Note: the PDK is modified. The flow below ran on ASAP7 with modified .lib files, in which the cells' delays, pin capacitances and power were randomly rescaled. The results are therefore not those of the original ASAP7. The other PDK files (.lef, .gds, wire RC) are unchanged.

==> config.mk <==
export PLATFORM = asap7
export DESIGN_NAME = cpu_control_flat
export DESIGN_NICKNAME = d
export VERILOG_FILES = /design/src/rtl/cpu_control_if.sv /design/src/rtl/cpu_control.sv /design/src/flat_wrapper.sv
export SDC_FILE = /design/constraint.sdc
export NUM_CORES = 1
export LEC_CHECK = 0
export ABC_AREA = 1
export BUFFER_PORTS_ARGS = -buffer_cell BUFx2_ASAP7_75t_R
export CAP_MARGIN = 5
export CORE_ASPECT_RATIO = 0.8
export CORE_MARGIN = 2.5
export CORE_UTILIZATION = 44
export CORNER = WC
export CTS_CLUSTER_SIZE = 10
export DETAILED_ROUTE_END_ITERATION = 10
export GPL_TIMING_DRIVEN = 1
export PLACE_DENSITY = 0.77
export SYNTH_ARGS = -nofsm -noshare
export SYNTH_HDL_FRONTEND = slang
export SYNTH_SLANG_ARGS = --single-unit
export WC_NLDM_LIB_FILES = /design/modified/asap7sc7p5t_AO_RVT_SS_nldm_211120.lib /design/modified/asap7sc7p5t_INVBUF_RVT_SS_nldm_220122.lib /design/modified/asap7sc7p5t_OA_RVT_SS_nldm_211120.lib /design/modified/asap7sc7p5t_SIMPLE_RVT_SS_nldm_211120.lib /design/modified/asap7sc7p5t_SEQ_RVT_SS_nldm_220123.lib
==> constraint.sdc <==
# times in ps, capacitances in fF
create_clock -name clk -period 400 [get_ports clk]
set_clock_uncertainty 5 [all_clocks]
set_input_delay 40 -clock clk [delete_from_list [all_inputs] [get_ports clk]]
set_output_delay 40 -clock clk [all_outputs]
set_load 1 [all_outputs]
==> src/rtl/cpu_control_if.sv <==
// rtl/cpu_control_if.sv - instruction/handshake and datapath control bundle for cpu_control
interface cpu_control_if;
    logic [15:0] in;
    logic        load;
    logic        s;
    logic        w;
    logic [15:0] sximm8;
    logic [15:0] sximm5;
    logic [2:0]  readnum;
    logic [2:0]  writenum;
    logic        write;
    logic [1:0]  vsel;
    logic        loada;
    logic        loadb;
    logic        loadc;
    logic        loads;
    logic        asel;
    logic        bsel;
    logic [1:0]  shift;
    logic [1:0]  ALUop;

    modport slave (
        input  in, load, s,
        output w, sximm8, sximm5, readnum, writenum, write, vsel,
               loada, loadb, loadc, loads, asel, bsel, shift, ALUop
    );

    modport master (
        output in, load, s,
        input  w, sximm8, sximm5, readnum, writenum, write, vsel,
               loada, loadb, loadc, loads, asel, bsel, shift, ALUop
    );
endinterface

==> src/rtl/cpu_control.sv <==
// rtl/cpu_control.sv - instruction register, decoder and Moore control FSM for the register-file/ALU datapath
module cpu_control (
    input  logic          clk,
    input  logic          reset,
    cpu_control_if.slave  bus
);
    typedef enum logic [2:0] {
        S_WAIT,
        S_DECODE,
        S_GET_A,
        S_GET_B,
        S_ALU,
        S_WR_IMM,
        S_WR_REG
    } state_e;

    state_e      state_q, state_d;
    logic [15:0] ir_q, ir_d;

    logic [2:0] opcode;
    logic [1:0] op;
    logic [2:0] rn, rd, rm;
    logic [1:0] sh;
    logic       is_mov_imm, is_mov_reg, is_alu, is_cmp, is_mvn;

    assign opcode = ir_q[15:13];
    assign op     = ir_q[12:11];
    assign rn     = ir_q[10:8];
    assign rd     = ir_q[7:5];
    assign sh     = ir_q[4:3];
    assign rm     = ir_q[2:0];

    assign is_mov_imm = (opcode == 3'b110) && (op == 2'b10);
    assign is_mov_reg = (opcode == 3'b110) && (op == 2'b00);
    assign is_alu     = (opcode == 3'b101);
    assign is_cmp     = is_alu && (op == 2'b01);
    assign is_mvn     = is_alu && (op == 2'b11);

    assign bus.sximm8 = {{8{ir_q[7]}}, ir_q[7:0]};
    assign bus.sximm5 = {{11{ir_q[4]}}, ir_q[4:0]};

    always_ff @(posedge clk) begin
        if (reset) begin
            state_q <= S_WAIT;
            ir_q    <= '0;
        end else begin
            state_q <= state_d;
            ir_q    <= ir_d;
        end
    end

    always_comb begin
        state_d      = state_q;
        ir_d         = ir_q;
        bus.w        = 1'b0;
        bus.readnum  = 3'b000;
        bus.writenum = 3'b000;
        bus.write    = 1'b0;
        bus.vsel     = 2'b00;
        bus.loada    = 1'b0;
        bus.loadb    = 1'b0;
        bus.loadc    = 1'b0;
        bus.loads    = 1'b0;
        bus.asel     = 1'b0;
        bus.bsel     = 1'b0;
        bus.shift    = 2'b00;
        bus.ALUop    = 2'b00;

        case (state_q)
            S_WAIT: begin
                bus.w = 1'b1;
                // IR capture and start may share an edge; DECODE then sees the new word
                if (bus.load) ir_d = bus.in;
                if (bus.s) state_d = S_DECODE;
            end
            S_DECODE: begin
                if (is_mov_imm)               state_d = S_WR_IMM;
                else if (is_mov_reg || is_mvn) state_d = S_GET_B;
                else if (is_alu)              state_d = S_GET_A;
                else                          state_d = S_WAIT;
            end
            S_GET_A: begin
                bus.readnum = rn;
                bus.loada   = 1'b1;
                state_d     = S_GET_B;
            end
            S_GET_B: begin
                bus.readnum = rm;
                bus.loadb   = 1'b1;
                bus.shift   = sh;
                state_d     = S_ALU;
            end
            S_ALU: begin
                // single-operand forms pass B through the ALU with A forced to zero
                bus.asel  = is_mov_reg || is_mvn;
                bus.shift = sh;
                bus.ALUop = is_alu ? op : 2'b00;
                if (is_cmp) begin
                    bus.loads = 1'b1;
                    state_d   = S_WAIT;
                end else begin
                    bus.loadc = 1'b1;
                    state_d   = S_WR_REG;
                end
            end
            S_WR_REG: begin
                bus.writenum = rd;
                bus.vsel     = 2'b00;
                bus.write    = 1'b1;
                state_d      = S_WAIT;
            end
            S_WR_IMM: begin
                bus.writenum = rn;
                bus.vsel     = 2'b01;
                bus.write    = 1'b1;
                state_d      = S_WAIT;
            end
            default: state_d = S_WAIT;
        endcase
    end
endmodule

==> src/flat_wrapper.sv <==
// flat-port wrapper written by rule: the top's interface ports become plain ports
module cpu_control_flat 
  (clk, reset, bus_in, bus_load, bus_s, bus_w, bus_sximm8, bus_sximm5, bus_readnum, bus_writenum, bus_write, bus_vsel, bus_loada, bus_loadb, bus_loadc, bus_loads, bus_asel, bus_bsel, bus_shift, bus_ALUop);
  cpu_control_if bus_i ();
  input  logic clk;
  input  logic reset;
  input wire logic [$bits(bus_i.in)-1:0] bus_in;
  input wire logic [$bits(bus_i.load)-1:0] bus_load;
  input wire logic [$bits(bus_i.s)-1:0] bus_s;
  output wire logic [$bits(bus_i.w)-1:0] bus_w;
  output wire logic [$bits(bus_i.sximm8)-1:0] bus_sximm8;
  output wire logic [$bits(bus_i.sximm5)-1:0] bus_sximm5;
  output wire logic [$bits(bus_i.readnum)-1:0] bus_readnum;
  output wire logic [$bits(bus_i.writenum)-1:0] bus_writenum;
  output wire logic [$bits(bus_i.write)-1:0] bus_write;
  output wire logic [$bits(bus_i.vsel)-1:0] bus_vsel;
  output wire logic [$bits(bus_i.loada)-1:0] bus_loada;
  output wire logic [$bits(bus_i.loadb)-1:0] bus_loadb;
  output wire logic [$bits(bus_i.loadc)-1:0] bus_loadc;
  output wire logic [$bits(bus_i.loads)-1:0] bus_loads;
  output wire logic [$bits(bus_i.asel)-1:0] bus_asel;
  output wire logic [$bits(bus_i.bsel)-1:0] bus_bsel;
  output wire logic [$bits(bus_i.shift)-1:0] bus_shift;
  output wire logic [$bits(bus_i.ALUop)-1:0] bus_ALUop;
  assign bus_i.in = bus_in;
  assign bus_i.load = bus_load;
  assign bus_i.s = bus_s;
  assign bus_w = bus_i.w;
  assign bus_sximm8 = bus_i.sximm8;
  assign bus_sximm5 = bus_i.sximm5;
  assign bus_readnum = bus_i.readnum;
  assign bus_writenum = bus_i.writenum;
  assign bus_write = bus_i.write;
  assign bus_vsel = bus_i.vsel;
  assign bus_loada = bus_i.loada;
  assign bus_loadb = bus_i.loadb;
  assign bus_loadc = bus_i.loadc;
  assign bus_loads = bus_i.loads;
  assign bus_asel = bus_i.asel;
  assign bus_bsel = bus_i.bsel;
  assign bus_shift = bus_i.shift;
  assign bus_ALUop = bus_i.ALUop;
  cpu_control u_core (.clk(clk), .reset(reset), .bus(bus_i));
endmodule
==> asap7_excerpts/config.mk <==
# From asap7/config.mk (excerpt)
# A value set with ?= is a default, which the design's own settings replace.
export DONT_USE_CELLS          = *x1p*_ASAP7* *xp*_ASAP7*
export DONT_USE_CELLS          += SDF* ICG*
export PLACE_DENSITY ?= 0.60
export MIN_ROUTING_LAYER       ?= M2
export MIN_CLK_ROUTING_LAYER   ?= M4
export MAX_ROUTING_LAYER       ?= M7
==> asap7_excerpts/tech.lef <==
# From asap7/lef/asap7_tech_1x_201209.lef (excerpt)
LAYER M1
  TYPE ROUTING ;
  DIRECTION VERTICAL ;
  PITCH 0.036 ;
  WIDTH 0.018 ;
END M1
LAYER M2
  TYPE ROUTING ;
  DIRECTION HORIZONTAL ;
  WIDTH 0.018 ;
  PITCH 0.045 0.036 ;
END M2
LAYER M3
  TYPE ROUTING ;
  DIRECTION VERTICAL ;
  PITCH 0.036 ;
  WIDTH 0.018 ;
END M3
LAYER M4
  TYPE ROUTING ;
  DIRECTION HORIZONTAL ;
  PITCH 0.048 ;
  WIDTH 0.024 ;
END M4
LAYER M5
  TYPE ROUTING ;
  DIRECTION VERTICAL ;
  PITCH 0.048 ;
  WIDTH 0.024 ;
END M5
LAYER M6
  TYPE ROUTING ;
  DIRECTION HORIZONTAL ;
  PITCH 0.064 ;
  WIDTH 0.032 ;
END M6
LAYER M7
  TYPE ROUTING ;
  DIRECTION VERTICAL ;
  PITCH 0.064 ;
  WIDTH 0.032 ;
  TYPE ROUTING ;
  DIRECTION VERTICAL ;
END M7
# From asap7/lef/asap7sc7p5t_28_R_1x_220121a.lef (excerpt)
SITE asap7sc7p5t
  CLASS CORE ;
  SIZE 0.054 BY 0.270 ;
END asap7sc7p5t
==> asap7_excerpts/setRC.tcl <==
# From asap7/setRC.tcl (excerpt)
# Resistance in kohm and capacitance in fF, per um of wire. Final timing uses extracted values instead.
set_layer_rc -layer M2 -resistance 4.62311E-02 -capacitance 1.84542E-01
set_layer_rc -layer M3 -resistance 3.63251E-02 -capacitance 1.53955E-01
set_layer_rc -layer M4 -resistance 2.03083E-02 -capacitance 1.89434E-01
set_layer_rc -layer M5 -resistance 1.93005E-02 -capacitance 1.71593E-01
set_layer_rc -layer M6 -resistance 1.18619E-02 -capacitance 1.76146E-01
set_layer_rc -layer M7 -resistance 1.25311E-02 -capacitance 1.47030E-01
set_wire_rc -signal -resistance 3.23151E-02 -capacitance 1.73323E-01
set_wire_rc -clock -resistance 5.13971E-02 -capacitance 1.44549E-01
==> asap7_excerpts/modified/cells.lib <==
/* modified .lib (not the original values) */
/* Excerpt of the modified library that the flow read. It holds, for a selection of cell families,
   the type with the most total area after synthesis of run 1. Some cells of the worst setup path
   after synthesis of run 1 are included. Delay tables are given for some arcs of that path, cut to
   the rows and columns near its slews and loads. The other tables are samples, cut to their first
   index points. All files have the units and conditions of the first. Everything else is left out.
   */
/* /design/modified/asap7sc7p5t_AO_RVT_SS_nldm_211120.lib (modified) */
library (asap7sc7p5t_AO_RVT_SS_nldm_211120) {
  delay_model : table_lookup;
  capacitive_load_unit (1,ff);
  leakage_power_unit : "1pW";
  time_unit : "1ps";
  voltage_unit : "1V";
  input_threshold_pct_fall : 50;
  input_threshold_pct_rise : 50;
  nom_voltage : 0.63;
  output_threshold_pct_fall : 50;
  output_threshold_pct_rise : 50;
  slew_lower_threshold_pct_fall : 10;
  slew_lower_threshold_pct_rise : 10;
  slew_upper_threshold_pct_fall : 90;
  slew_upper_threshold_pct_rise : 90;
  lu_table_template (delay_template_7x7_x1) {
    variable_1 : input_net_transition;
    variable_2 : total_output_net_capacitance;
  }
  cell (AO21x1_ASAP7_75t_R) {
    area : 0.08748;
    leakage_power () {
      value : 2377.4;
    }
    pin (Y) {
      direction : output;
      function : "(A1 * A2) + (B)";
      timing () {
        related_pin : "A1";
        timing_sense : positive_unate;
        timing_type : combinational;
        cell_fall (delay_template_7x7_x1) {
          index_1 ("10, 20");
          index_2 ("0.72, 1.44, 2.88");
          values ( \
            "47.1931, 54.2926, 66.3167", \
            "51.6057, 58.6203, 70.69" \
          );
        }
      }
    }
    pin (A1) {
      direction : input;
      capacitance : 0.499071;
    }
    pin (A2) {
      direction : input;
      capacitance : 0.512404;
    }
    pin (B) {
      direction : input;
      capacitance : 0.513267;
    }
  }
}
/* /design/modified/asap7sc7p5t_INVBUF_RVT_SS_nldm_220122.lib (modified) */
library (asap7sc7p5t_INVBUF_RVT_SS_nldm_211120) {
  lu_table_template (delay_template_7x7_x1) {
    variable_1 : input_net_transition;
    variable_2 : total_output_net_capacitance;
  }
  power_lut_template (power_template_7x7_x1) {
    variable_1 : input_transition_time;
    variable_2 : total_output_net_capacitance;
  }
  cell (BUFx2_ASAP7_75t_R) {
    area : 0.0729;
    leakage_power () {
      value : 1942.48;
    }
    pin (Y) {
      direction : output;
      function : "A";
      internal_power () {
        related_pin : "A";
        rise_power (power_template_7x7_x1) {
          index_1 ("5, 10");
          index_2 ("1.44, 2.88");
          values ( \
            "0.0931151, 0.0973563", \
            "0.0918279, 0.0959269" \
          );
        }
      }
    }
    pin (A) {
      direction : input;
      capacitance : 0.450785;
    }
  }
  cell (BUFx6f_ASAP7_75t_R) {
    area : 0.1458;
    pin (Y) {
      direction : output;
      function : "A";
      timing () {
        related_pin : "A";
        timing_sense : positive_unate;
        timing_type : combinational;
        cell_fall (delay_template_7x7_x1) {
          index_1 ("10, 20, 40, 80, 160");
          index_2 ("2.88, 5.76");
          values ( \
            "22.5393, 25.4924", \
            "25.6393, 28.6513", \
            "31.763, 34.7956", \
            "40.7804, 44.041", \
            "52.6759, 56.2784" \
          );
        }
      }
    }
    pin (A) {
      direction : input;
      capacitance : 0.996124;
    }
  }
  cell (INVx1_ASAP7_75t_R) {
    area : 0.04374;
    leakage_power () {
      value : 1350.67;
    }
    pin (Y) {
      direction : output;
      function : "!A";
    }
    pin (A) {
      direction : input;
      capacitance : 0.596129;
    }
  }
  cell (INVx2_ASAP7_75t_R) {
    area : 0.05832;
    pin (Y) {
      direction : output;
      function : "!A";
      timing () {
        related_pin : "A";
        timing_sense : negative_unate;
        timing_type : combinational;
        cell_rise (delay_template_7x7_x1) {
          index_1 ("20, 40");
          index_2 ("1.44, 2.88");
          values ( \
            "19.1919, 25.787", \
            "25.4081, 34.6371" \
          );
        }
      }
    }
    pin (A) {
      direction : input;
      capacitance : 1.14264;
    }
  }
  cell (INVx3_ASAP7_75t_R) {
    area : 0.0729;
    pin (Y) {
      direction : output;
      function : "!A";
      timing () {
        related_pin : "A";
        timing_sense : negative_unate;
        timing_type : combinational;
        cell_fall (delay_template_7x7_x1) {
          index_1 ("40, 80, 160");
          index_2 ("1.44, 2.88");
          values ( \
            "19.8991, 25.9583", \
            "26.5899, 34.9673", \
            "35.7084, 47.3887" \
          );
        }
      }
    }
    pin (A) {
      direction : input;
      capacitance : 1.69144;
    }
  }
}
/* /design/modified/asap7sc7p5t_OA_RVT_SS_nldm_211120.lib (modified) */
library (asap7sc7p5t_OA_RVT_SS_nldm_211120) {
  lu_table_template (delay_template_7x7_x1) {
    variable_1 : input_net_transition;
    variable_2 : total_output_net_capacitance;
  }
  cell (OAI22x1_ASAP7_75t_R) {
    area : 0.1458;
    leakage_power () {
      value : 3348.69;
    }
    pin (Y) {
      direction : output;
      function : "(!A1 * !A2) + (!B1 * !B2)";
      timing () {
        related_pin : "A1";
        timing_sense : negative_unate;
        timing_type : combinational;
        cell_rise (delay_template_7x7_x1) {
          index_1 ("5, 10");
          index_2 ("0.72, 1.44, 2.88");
          values ( \
            "23.5019, 30.7749, 45.0196", \
            "25.323, 32.675, 47.0256" \
          );
        }
      }
    }
    pin (A1) {
      direction : input;
      capacitance : 1.04556;
    }
    pin (A2) {
      direction : input;
      capacitance : 1.19228;
    }
    pin (B1) {
      direction : input;
      capacitance : 0.954184;
    }
    pin (B2) {
      direction : input;
      capacitance : 1.10078;
    }
  }
}
/* /design/modified/asap7sc7p5t_SIMPLE_RVT_SS_nldm_211120.lib (modified) */
library (asap7sc7p5t_SIMPLE_RVT_SS_nldm_211120) {
  lu_table_template (delay_template_7x7_x1) {
    variable_1 : input_net_transition;
    variable_2 : total_output_net_capacitance;
  }
  power_lut_template (power_template_7x7_x1) {
    variable_1 : input_transition_time;
    variable_2 : total_output_net_capacitance;
  }
  cell (AND3x1_ASAP7_75t_R) {
    area : 0.08748;
    leakage_power () {
      value : 2593.42;
    }
    pin (Y) {
      direction : output;
      function : "(A * B * C)";
      timing () {
        related_pin : "A";
        timing_sense : positive_unate;
        timing_type : combinational;
        cell_rise (delay_template_7x7_x1) {
          index_1 ("5, 10, 20");
          index_2 ("0.72, 1.44, 2.88");
          values ( \
            "36.2466, 42.8403, 54.2796", \
            "37.6148, 44.1697, 55.6416", \
            "40.751, 47.3252, 58.789" \
          );
        }
      }
    }
    pin (A) {
      direction : input;
      capacitance : 0.444421;
    }
    pin (B) {
      direction : input;
      capacitance : 0.414018;
    }
    pin (C) {
      direction : input;
      capacitance : 0.413378;
    }
  }
  cell (NAND2x1_ASAP7_75t_R) {
    area : 0.08748;
    leakage_power () {
      value : 1111.69;
    }
    pin (Y) {
      direction : output;
      function : "(!A) + (!B)";
      timing () {
        related_pin : "A";
        timing_sense : negative_unate;
        timing_type : combinational;
        cell_rise (delay_template_7x7_x1) {
          index_1 ("5, 10, 20");
          index_2 ("0.72, 1.44");
          values ( \
            "12.5298, 16.5029", \
            "13.9062, 17.9133", \
            "16.8674, 20.8503" \
          );
        }
      }
      internal_power () {
        related_pin : "B";
        rise_power (power_template_7x7_x1) {
          index_1 ("5, 10");
          index_2 ("0.72, 1.44, 2.88");
          values ( \
            "0.113029, 0.116564, 0.119136", \
            "0.108387, 0.112813, 0.115879" \
          );
        }
      }
    }
    pin (A) {
      direction : input;
      capacitance : 0.712172;
    }
    pin (B) {
      direction : input;
      capacitance : 0.711822;
    }
  }
  cell (NOR2x1_ASAP7_75t_R) {
    area : 0.08748;
    leakage_power () {
      value : 2583.33;
    }
    pin (Y) {
      direction : output;
      function : "(!A * !B)";
      timing () {
        related_pin : "A";
        timing_sense : negative_unate;
        timing_type : combinational;
        cell_rise (delay_template_7x7_x1) {
          index_1 ("5, 10");
          index_2 ("0.72, 1.44");
          values ( \
            "15.0603, 20.0824", \
            "16.8229, 21.8823" \
          );
        }
      }
    }
    pin (A) {
      direction : input;
      capacitance : 0.968411;
    }
    pin (B) {
      direction : input;
      capacitance : 0.984324;
    }
  }
  cell (OR3x1_ASAP7_75t_R) {
    area : 0.08748;
    pin (Y) {
      direction : output;
      function : "(A) + (B) + (C)";
      timing () {
        related_pin : "A";
        timing_sense : positive_unate;
        timing_type : combinational;
        cell_fall (delay_template_7x7_x1) {
          index_1 ("5, 10, 20");
          index_2 ("0.72, 1.44, 2.88");
          values ( \
            "33.4309, 38.0013, 45.5008", \
            "34.0406, 38.6275, 46.1254", \
            "35.8782, 40.4639, 47.9508" \
          );
        }
      }
    }
    pin (A) {
      direction : input;
      capacitance : 0.510736;
    }
    pin (B) {
      direction : input;
      capacitance : 0.47514;
    }
    pin (C) {
      direction : input;
      capacitance : 0.475624;
    }
  }
  cell (OR4x1_ASAP7_75t_R) {
    area : 0.10206;
    leakage_power () {
      value : 1817.99;
    }
    pin (Y) {
      direction : output;
      function : "(A) + (B) + (C) + (D)";
    }
    pin (A) {
      direction : input;
      capacitance : 0.515209;
    }
    pin (B) {
      direction : input;
      capacitance : 0.474188;
    }
    pin (C) {
      direction : input;
      capacitance : 0.470443;
    }
    pin (D) {
      direction : input;
      capacitance : 0.4882;
    }
  }
  cell (TIELOx1_ASAP7_75t_R) {
    area : 0.04374;
    leakage_power () {
      value : 1.9127;
    }
    pin (L) {
      direction : output;
      function : "0";
    }
  }
}
/* /design/modified/asap7sc7p5t_SEQ_RVT_SS_nldm_220123.lib (modified) */
library (asap7sc7p5t_SEQ_RVT_SS_nldm_220123) {
  lu_table_template (delay_template_7x7) {
    variable_1 : input_net_transition;
    variable_2 : total_output_net_capacitance;
  }
  power_lut_template (passive_power_template_7x1) {
    variable_1 : input_transition_time;
  }
  cell (DFFHQNx1_ASAP7_75t_R) {
    area : 0.2916;
    leakage_power () {
      value : 6044.62;
    }
    pin (QN) {
      direction : output;
      function : "IQN";
      timing () {
        related_pin : "CLK";
        timing_sense : non_unate;
        timing_type : rising_edge;
        cell_rise (delay_template_7x7) {
          index_1 ("5, 10");
          index_2 ("2.88, 5.76, 11.52");
          values ( \
            "132.68, 164.135, 220.754", \
            "135.373, 166.823, 223.446" \
          );
        }
      }
    }
    pin (CLK) {
      direction : input;
      capacitance : 0.477903;
      internal_power () {
        when : "(!D * !QN)";
        fall_power (passive_power_template_7x1) {
          index_1 ("5, 10, 20");
          values ( \
            "0.28432, 0.282995, 0.280414" \
          );
        }
      }
    }
    pin (D) {
      direction : input;
      capacitance : 0.561457;
    }
    ff (IQN,IQNN) {
      clocked_on : "CLK";
      next_state : "!D";
    }
  }
}
(results with the modified .lib)
Use of the excerpt's cells after synthesis of run 1
Cells by type: DFFHQNx1 (number 19, area 5.540 um^2); BUFx2 (number 47, area 3.426 um^2); NAND2x1 (number 30, area 2.624 um^2); OR4x1 (number 16, area 1.633 um^2); AND3x1 (number 18, area 1.575 um^2); INVx1 (number 26, area 1.137 um^2); OAI22x1 (number 6, area 0.875 um^2); NOR2x1 (number 6, area 0.525 um^2); OR3x1 (number 6, area 0.525 um^2); BUFx6f (number 3, area 0.437 um^2); AO21x1 (number 2, area 0.175 um^2); INVx2 (number 3, area 0.175 um^2); INVx3 (number 1, area 0.073 um^2); TIELOx1 (number 1, area 0.044 um^2); types not in the excerpt (6) (number 21, area 2.639 um^2); total (number 205, area 21.403 um^2).

Worst setup path after synthesis of run 1, arc by arc
OpenSTA, ideal clock, no wires.

Kind: register to output. Launch clock arrival: 0.0 ps.

Arcs: DFFHQNx1 (timing arc CLK to QN, edges rise to rise, input transition 0.0 ps, fanout 6, output load 4.99 fF, cell delay 153.1 ps, arrival at the output 153.1 ps); INVx3 (timing arc A to Y, edges rise to fall, input transition 129.6 ps, fanout 2, output load 2.86 fF, cell delay 42.5 ps, arrival at the output 195.6 ps); BUFx6f (timing arc A to Y, edges fall to fall, input transition 48.5 ps, fanout 10, output load 4.79 fF, cell delay 35.7 ps, arrival at the output 231.3 ps); OR3x1 (timing arc A to Y, edges fall to fall, input transition 14.8 ps, fanout 1, output load 1.00 fF, cell delay 36.7 ps, arrival at the output 268.0 ps); BUFx6f (timing arc A to Y, edges fall to fall, input transition 19.3 ps, fanout 7, output load 5.54 fF, cell delay 28.2 ps, arrival at the output 296.2 ps); AO21x1 (timing arc A1 to Y, edges fall to fall, input transition 14.8 ps, fanout 1, output load 1.14 fF, cell delay 53.5 ps, arrival at the output 349.6 ps); INVx2 (timing arc A to Y, edges fall to rise, input transition 31.3 ps, fanout 1, output load 1.00 fF, cell delay 20.2 ps, arrival at the output 369.9 ps).

Arrival time: 369.9 ps. Data required time: 355.0 ps. Path slack: -14.9 ps.

(results with the modified .lib)
==> results of run 1 <==
## path summary, 6_finish.rpt
kind                                  start                          end  slack [ps]  depth (start not counted)
max reg2reg  u_core.state_q[0]$_SDFFE_PP0P_  u_core.ir_q[9]$_SDFFE_PP0P_          10                          8
max          u_core.state_q[1]$_SDFFE_PP0P_               bus_readnum[2]         -50                          5
min reg2reg     u_core.ir_q[3]$_SDFFE_PP0P_  u_core.ir_q[3]$_SDFFE_PP0P_         132                          2
min                               bus_in[2]  u_core.ir_q[2]$_SDFFE_PP0P_          19                          3
## layout make-up
| cell class | instances | area [um2] |
|---|---|---|
| timing repair buffer | 92 | 7.480 |
| fill | 265 | 20.15 |
| clock buffer | 3 | 0.2187 |
| tap | 44 | 1.283 |
| clock inverter | 1 | 0.08748 |
| multi-input combinational | 94 | 9.564 |
| tie | 2 | 0.08748 |
| inverter | 30 | 1.458 |
| sequential | 19 | 5.540 |
## cell families after synthesis
family | synth area share
AO/OA/AOI/OAI | 0.05381
flip-flops | 0.2589
buffers and inverters | 0.2984
other | 0.002044
AND/OR/NAND/NOR | 0.3869
## critical path, delay by kind of cell (launching register included)
family / cells / cell delay, ps
DFF: 1 / 148
buffers and inverters: 3 / 117
AOI/OAI and AO/OA: 1 / 30
and+or+nand+nor: 1 / 45
## flip-flops by register name, indices dropped and copies added, names as in the netlist
name / flops
u_core.state_q: 3
u_core.ir_q: 16
## power by group through the flow
stage | sequential [mW] | combinational (mW) | clock, mW
floorplan | 0.0362 | 0.0279 | 0
global placement | 0.0361 | 0.0310 | 0
detailed placement | 0.0361 | 0.0314 | 0
CTS | 0.0346 | 0.0336 | 0.0211
global route | 0.0350 | 0.0370 | 0.0223
finish | 0.0347 | 0.0346 | 0.0210
## metal layers
layer  part of all wire  global-route usage
M3                 0.37             0.06877
M2                 0.33             0.08411
M7                    0                   0
M4                 0.21             0.04974
M5                0.092             0.02098
M6                    0                   0
## cell usage after synthesis (all sizes together)
master  number  area share
BUF         61        0.23
NAND2       32        0.14
INV         30       0.065
DFFHQN      19        0.26
AND3        18       0.074
OR4         16       0.076
NOR2         7       0.031
NAND3        6       0.045
OAI22        6       0.041
OR3          6       0.025
AO21         2      0.0082
OA21         1      0.0048
TIELO        1      0.0020
## through the flow
stage,cell area [um2],instances
2_1_floorplan,21.45,206
3_3_place_gp,23.78,269
3_5_place_dp,23.78,269
4_1_cts,25.19,282
5_1_grt,25.72,285
6_report,25.72,285
## what timing repair did
action	4_1_cts	5_1_grt
pin swaps	5	6
setup endpoints to repair	31	27
gates resized for setup	19	7
setup buffers	10	3
==> flow_metrics.py, run 1 <==
metrics = {
    "synth": {
        "syn_area_um2": 21.40,
        "yosys_register_bits": 19,
        "synth_cell_types": 20,
        "syn_avg_cell_area_um2": 0.1044,
        "syn_inst": 205,
        "synth-seq-area-share": 0.2589,
        "ys_warn_count": 1,
    },
    "worst_setup_path": {
        "path_class": "reg -> out",
        "cp-end-kind": "primary output",
        "crit_top_cell": "BUFx3",
        "arrival_ps": 405,
        "critical-path-slowest-cell": "DFFHQNx1",
        "worstPathCellList": "BUFx3 -> OR3x1 -> BUFx3 -> OAI22x1 -> BUFx3",
        "max_stage_delay_ps": 148,
        "crit_path_start_kind": "flop",
        "path_max_fanout": 5,
        "required_ps": 355,
    },
    "timing": {
        "fin_crit_sh": 1.124,
        "fin_ws_ps": -49.63,
        "setup_viol": 16,
        "final_max_slew_viol_count": 0,
        "maxSlewHeadroom": 0.3570,
        "max_freq_mhz": 2224,
        "finalSetupTns_ps": -530.5,
        "hold_violations": 0,
        "period_needed_ps": 449.6,
        "rsz0062_at_grt": "true",
        "timing.hold.ws_ps": 19.20,
        "tightest_slew_ps": 205.8,
    },
    "clock_network": {
        "clk_latency_ps": 63,
        "cts_tree": "done",
        "root_buffer": "BUFx2",
        "cts-htree-levels": 1,
        "cts_num_sinks": 19,
        "ctsLongestPathBuffers": 2,
        "clk_pin_slew_ps": 54,
        "cts_hold_buf": 0,
        "cts_buffers": 3,
    },
    "routing": {
        "vias_per_cell": 5.737,
        "routedWlPerCell_um": 1.944,
        "wl_um": 554,
        "drc_errors": 0,
        "wl_m3_um": 203,
        "wl_m4_um": 114,
        "drt_pass1_iterations": 3,
        "drt-m2-wl_um": 185,
        "drtIter0Drc": 37,
        "ant_nets": 0,
        "num_vias": 1635,
    },
    "place": {
        "place_ws_ps": -5.868,
        "place.port_buffers": 69,
        "routabilityCongestion": 0.5001,
        "hpwl_um": 449.7,
    },
    "finish": {
        "layout-drive-gt1-share": 0.4647,
        "fin_nets": 262,
        "post-route-util": 0.5607,
        "syn2layout_area_growth_pct": 20.17,
        "most-common-layout-cells": "BUFx2, BUFx3, NAND2x1, INVx1, DFFHQNx1",
        "final_common_cell": "BUFx2",
        "antenna_cells": 0,
    },
    "outcome": {
        "violations": "negative setup slack",
        "outcome": "finished, violations left",
    },
    "power": {
        "power_switching_share": 0.4194,
        "power_frac_comb": 0.384,
        "p_int_mw": 0.05195,
        "seqPwrFrac": 0.384,
        "peakVddDrop_mv": 1.686,
        "switchingPower_mw": 0.03787,
        "total_power_mw": 0.09031,
        "p_clk_frac": 0.232,
        "p_leak_nw": 487.0,
        "power.density_mw_per_mm2": 3511,
    },
    "grt": {
        "grt_overflow": 0,
        "grt_pass1_vias": 1497,
        "grt_max_degree": 20,
        "grt_usage": 0.04461,
        "grt_pass1_wl_um": 813,
    },
    "floorplanning": {
        "start_util": 0.4666,
        "io_pins": 72,
        "die_w_um": 12.80,
        "dieArea_um2": 143.8,
        "core_um2": 45.87,
        "num_rows": 22,
        "die-height_um": 11.24,
    },
    "job": {
        "drv_cap": 0,
    },
    "min_path": {
        "hp-class": "in -> reg",
    },
}
Power figures use the tool's default switching activity.
==> run 2: changes to the inputs <==
SETUP_SLACK_MARGIN = 20.0   (was unset)
(results with the modified .lib)
==> run 2 against run 1 <==
  * Utilization is 7.6 points higher
  * Non-clock buffer count is 22 higher
  * Sequential power hardly changed
  * Via count is 10% higher
  * Clock power hardly changed
  * Sequential share of layout area is 2.6 points lower
  * Highest routed layer unchanged
  * Register-to-register slack better by 14 ps
  * Clock-buffer cell count stayed put
  * The flow still finishes with violations (negative setup slack)
  * Cell count is 7.7% higher
  * Final area is 13% higher
  * Global-route usage is 0.40 points higher
  * Setup slack better by 4.7 ps
==> flow_metrics.py, run 2 (synthesized netlist as in run 1, its figures left out) <==
metrics = {
    "grt": {
        "grt_pass1_vias": 1657,
        "grt_overflow": 0,
        "grt_max_degree": 20,
        "grt_usage": 0.04860,
        "grt_pass1_wl_um": 878,
    },
    "worst_setup_path": {
        "rr_startpoint": "u_core.state_q[2]$_SDFFE_PP0P_",
        "crit_path_end": "bus_writenum[0]",
        "arrival_ps": 400,
        "path_max_fanout": 5,
        "crit_path_start_kind": "flop",
        "crit-reg2reg-capture": "u_core.ir_q[6]$_SDFFE_PP0P_",
        "r2r_slack_ps": 24,
        "required_ps": 355,
        "cp-end-kind": "primary output",
        "critPathLaunch": "u_core.state_q[2]$_SDFFE_PP0P_",
        "r2r_cells": 8,
        "path_class": "reg -> out",
    },
    "finish": {
        "design_area_um2": 29.19,
        "fillers": 246,
        "layout-drive-gt1-share": 0.5856,
        "antenna_cells": 0,
        "regMostFlops": "u_core.ir_q",
        "post-route-util": 0.6364,
        "instances_no_fill": 307,
        "largest_register_ffs": 16,
        "most-common-layout-cells": "BUFx2, BUFx3, DFFHQNx1, AND3x1, NAND2x1",
        "largestRegisters": "u_core.ir_q x16, u_core.state_q x3",
        "fin_nets": 284,
        "final_common_cell": "BUFx2",
        "syn2layout_area_growth_pct": 36.38,
    },
    "routing": {
        "ant_nets": 0,
        "wl_um": 619,
        "vias_per_cell": 5.870,
        "drtIter0Drc": 69,
        "routedWlPerCell_um": 2.016,
        "dr.max_layer_used": "M5",
        "drt-m2-wl_um": 198,
        "drt_pass1_iterations": 3,
        "num_vias": 1802,
        "wl_m3_um": 265,
        "wl_m4_um": 107,
        "drc_errors": 0,
    },
    "timing": {
        "hold_violations": 0,
        "period_needed_ps": 445.0,
        "setup_viol": 17,
        "timing.hold.ws_ps": 20.15,
        "fin_crit_sh": 1.112,
        "final_max_slew_viol_count": 0,
        "finalSetupTns_ps": -500.5,
        "rsz0062_at_grt": "true",
        "tightest_slew_ps": 222.2,
        "max_freq_mhz": 2247,
        "maxSlewHeadroom": 0.3057,
        "fin_ws_ps": -44.97,
    },
    "power": {
        "peakVddDrop_mv": 1.822,
        "p_leak_nw": 579.6,
        "total_power_mw": 0.09747,
        "power.density_mw_per_mm2": 3339,
    },
    "clock_network": {
        "cts_tree": "done",
        "cts-htree-levels": 1,
        "cts_buffers": 3,
        "cts_num_sinks": 19,
        "ctsLongestPathBuffers": 2,
        "clk_latency_ps": 63,
        "clk_pin_slew_ps": 53,
        "root_buffer": "BUFx2",
    },
    "place": {
        "hpwl_um": 457.5,
        "routabilityCongestion": 0.5070,
        "place_ws_ps": -4.341,
        "place.port_buffers": 69,
        "dpl.cell_count": 271,
        "dpl_cell_area_um2": 24.42,
    },
    "floorplanning": {
        "num_rows": 22,
        "die-height_um": 11.24,
        "core_um2": 45.87,
        "die_w_um": 12.80,
        "start_util": 0.4666,
        "dieArea_um2": 143.8,
        "io_pins": 72,
    },
    "job": {
        "drv_cap": 0,
    },
    "outcome": {
        "outcome": "finished, violations left",
        "violations": "negative setup slack",
    },
    "min_path": {
        "hp-class": "in -> reg",
    },
}
-- run 2: changes by cell type in the layout (fill, tap and decap cells not counted), moves of 3 or more --
cell / change
BUFx3: +16
NAND2x1: -12
NAND2x2: +12
BUFx6f: +10
INVx1: -5
BUFx2: -4
INVx2: +3
-- run 2: layer usage --
metal  global-route usage  vias to the layer above
M2                0.09032                      922
M6                      0                        0
M3                0.08440                      125
M7                      0                        -
M5                0.02328                        0
M1                      -                      712
M4                0.04314                       43
-- run 2: final cells by class --
type / count / area, um2 / area share
well taps: 44 / 1.283 / 0.04396
clock inverters: 1 / 0.08748 / 0.002997
flip-flops and latches: 19 / 5.540 / 0.1898
inverters: 30 / 1.604 / 0.05494
repair buffers: 114 / 9.900 / 0.3392
clock buffers: 3 / 0.2187 / 0.007492
tie cells: 2 / 0.08748 / 0.002997
multi-input cells: 94 / 10.47 / 0.3586
-- run 2: power breakdown --
group          switching, mW  internal, mW
sequential           0.00381        0.0309
clock                 0.0157       0.00514
combinational         0.0215        0.0198
-- run 2: worst min-delay path by stage --
stage / startpoint / to / slack [ps] / cells after the start
global placement: bus_in[1] / u_core.ir_q[1]$_SDFFE_PP0P_ / 105 / 3
detailed placement: bus_in[0] / u_core.ir_q[0]$_SDFFE_PP0P_ / 106 / 3
global route: bus_in[1] / u_core.ir_q[1]$_SDFFE_PP0P_ / 18 / 3
finish: bus_in[10] / u_core.ir_q[10]$_SDFFE_PP0P_ / 20 / 3
floorplan: bus_load / u_core.ir_q[0]$_SDFFE_PP0P_ / 87 / 4
CTS: bus_load / u_core.ir_q[1]$_SDFFE_PP0P_ / 9 / 4
-- run 2: repair_timing --
item                                    in CTS  in global routing
setup buffers                               23                 12
endpoints found under the setup margin      58                 47
pin swaps                                   13                 13
gates resized for setup                     30                 23
endpoints found under the hold margin        0                  0
hold buffers                                 0                  0
-- run 2: worst max-delay path, stage by stage, from the launching register on --
cell,delay (ps)
DFFHQNx1,136
BUFx3,41
BUFx6f,25
OR3x2,61
OAI22x1,35
BUFx3,36
==> run 3: changes to the inputs <==
RECOVER_POWER = 100   (was unset)
(results with the modified .lib)
==> run 3 against run 2 <==
  * The run still ends with negative setup slack unresolved
  * Utilization decreased by 0.92 points
  * Via count increased by 1.5%
  * Setup slack got worse by 2.4 ps
  * Cell count unchanged
  * Final area decreased by 1.4%
==> flow_metrics.py, run 3 (synthesized netlist as in run 1, its figures left out) <==
metrics = {
    "finish": {
        "largest_register_ffs": 16,
        "syn2layout_area_growth_pct": 34.40,
        "instances_no_fill": 307,
        "final_common_cell": "BUFx2",
        "layout-drive-gt1-share": 0.5779,
        "register_area_um2": 5.540,
        "most-common-layout-cells": "BUFx2, BUFx3, DFFHQNx1, NAND2x1, AND3x1",
        "multi_input_area_um2": 10.41,
        "fillers": 252,
        "design_area_um2": 28.77,
        "antenna_cells": 0,
        "regMostFlops": "u_core.ir_q",
        "fin_nets": 284,
        "largestRegisters": "u_core.ir_q x16, u_core.state_q x3",
    },
    "worst_setup_path": {
        "max_stage_delay_ps": 137,
        "critPathTopFamily": "flip-flops",
        "required_ps": 355,
        "path_max_fanout": 5,
        "critPathLaunch": "u_core.state_q[2]$_SDFFE_PP0P_",
        "arrival_ps": 402,
        "r2r_cells": 8,
        "crit_top_cell": "BUFx3",
        "crit-reg2reg-capture": "u_core.ir_q[9]$_SDFFE_PP0P_",
        "cp-end-kind": "primary output",
        "r2r_slack_ps": 5,
        "crit_path_start_kind": "flop",
        "worstPathCellList": "BUFx3 -> BUFx6f -> OR3x2 -> OAI22x1 -> BUFx3",
        "crit_buf_inv": 3,
        "path_class": "reg -> out",
        "critical-path-slowest-cell": "DFFHQNx1",
        "rr_startpoint": "u_core.state_q[2]$_SDFFE_PP0P_",
    },
    "timing": {
        "rsz0062_at_grt": "true",
        "tightest_slew_ps": 220.0,
        "max_freq_mhz": 2235,
        "fin_ws_ps": -47.34,
        "hold_violations": 0,
        "final_max_slew_viol_count": 0,
        "period_needed_ps": 447.3,
        "timing.hold.ws_ps": 19.32,
        "maxSlewHeadroom": 0.3124,
        "setup_viol": 17,
        "fin_crit_sh": 1.118,
    },
    "power": {
        "power_switching_share": 0.4245,
        "p_leak_nw": 566.5,
        "p_clk_frac": 0.219,
        "switchingPower_mw": 0.04082,
        "p_int_mw": 0.05477,
        "power_frac_comb": 0.419,
        "seqPwrFrac": 0.362,
        "peakVddDrop_mv": 1.780,
        "power.density_mw_per_mm2": 3343,
    },
    "min_path": {
        "hp-class": "in -> reg",
        "hold_depth": 3,
        "holdPathEnd": "u_core.ir_q[4]$_SDFFE_PP0P_",
        "hold_start": "bus_in[4]",
    },
    "job": {
        "drv_cap": 0,
    },
    "routing": {
        "routedWlPerCell_um": 2.026,
        "drt_pass1_iterations": 2,
        "drtIter0Drc": 68,
        "num_vias": 1829,
        "drc_errors": 0,
        "ant_nets": 0,
        "vias_per_cell": 5.958,
        "wl_um": 622,
    },
    "grt": {
        "grt_pass1_vias": 1657,
        "grt_pass1_wl_um": 878,
        "grt_overflow": 0,
        "grt_usage": 0.04860,
        "grt_max_degree": 20,
    },
    "place": {
        "place.port_buffers": 69,
        "routabilityCongestion": 0.5070,
        "place_ws_ps": -4.341,
        "dpl_cell_area_um2": 24.42,
        "hpwl_um": 457.5,
        "dpl.cell_count": 271,
    },
    "clock_network": {
        "cts_num_sinks": 19,
        "cts_buffers": 3,
        "cts_hold_buf": 0,
        "clk_latency_ps": 64,
        "ctsLongestPathBuffers": 2,
        "cts-htree-levels": 1,
        "clk_pin_slew_ps": 54,
        "root_buffer": "BUFx2",
        "cts_tree": "done",
    },
    "floorplanning": {
        "die-height_um": 11.24,
        "start_util": 0.4666,
        "io_pins": 72,
        "num_rows": 22,
        "dieArea_um2": 143.8,
        "core_um2": 45.87,
        "die_w_um": 12.80,
    },
    "outcome": {
        "violations": "negative setup slack",
        "outcome": "finished, violations left",
    },
}
[run 3: worst reg2reg max path, delay by kind of cell (launching register included)]
family                 cells  stage delay, ps
buffers and inverters      4             124
flip-flops                 1             136
AND/OR/NAND/NOR            4             102
[run 3: how the worst max path moves through the flow]
stage | end | slack, ps | cells after the start
after floorplan | bus_shift[0] | -15 | 6
after global routing | bus_shift[0] | -61 | 6
final | bus_writenum[0] | -47 | 5
after global placement | bus_readnum[2] | 0.6 | 4
after detailed placement | bus_readnum[1] | -4 | 4
after CTS | bus_readnum[1] | -37 | 5
[run 3: power groups by stage]
stage	clock network (mW)	logic, mW	registers (mW)
after global routing	0.0221	0.0429	0.0351
after detailed placement	0	0.0333	0.0364
after global placement	0	0.0330	0.0364
after floorplan	0	0.0292	0.0367
after CTS	0.0207	0.0388	0.0348
final	0.0211	0.0403	0.0348
[run 3: per-layer routing]
metal	global-route usage	share of wire	vias up	wire length [um]
M5	0.02328	0.076	0	47
M4	0.04314	0.18	41	110
M7	0	0	-	0
M3	0.08440	0.43	142	267
M6	0	0	0	0
M1	-	-	712	-
M2	0.09032	0.32	934	196
[run 3: cell type report]
cell class              count  area share
clock buffers               3    0.007603
clock inverters             1    0.003041
inverters                  30     0.05525
multi-input cells          94      0.3619
flip-flops and latches     19      0.1926
well taps                  44     0.04460
tie cells                   2    0.003041
repair buffers            114      0.3320
[run 3: what timing repair did]
item,in CTS,in global routing
endpoints found under the setup margin,58,47
pin swaps,13,13
setup buffers,23,12
resized for setup,30,23
[run 3: through the flow]
step	setup TNS (ps)	power, mW	utilization
final	-525.8	0.09616	0.6271
after global routing	-739.6	0.1002	0.6271
after CTS	-400.4	0.09428	0.6017
after detailed placement	-11.39	0.06974	0.5324
after global placement	0	0.06939	0.5324
after floorplan	-53.66	0.06588	-
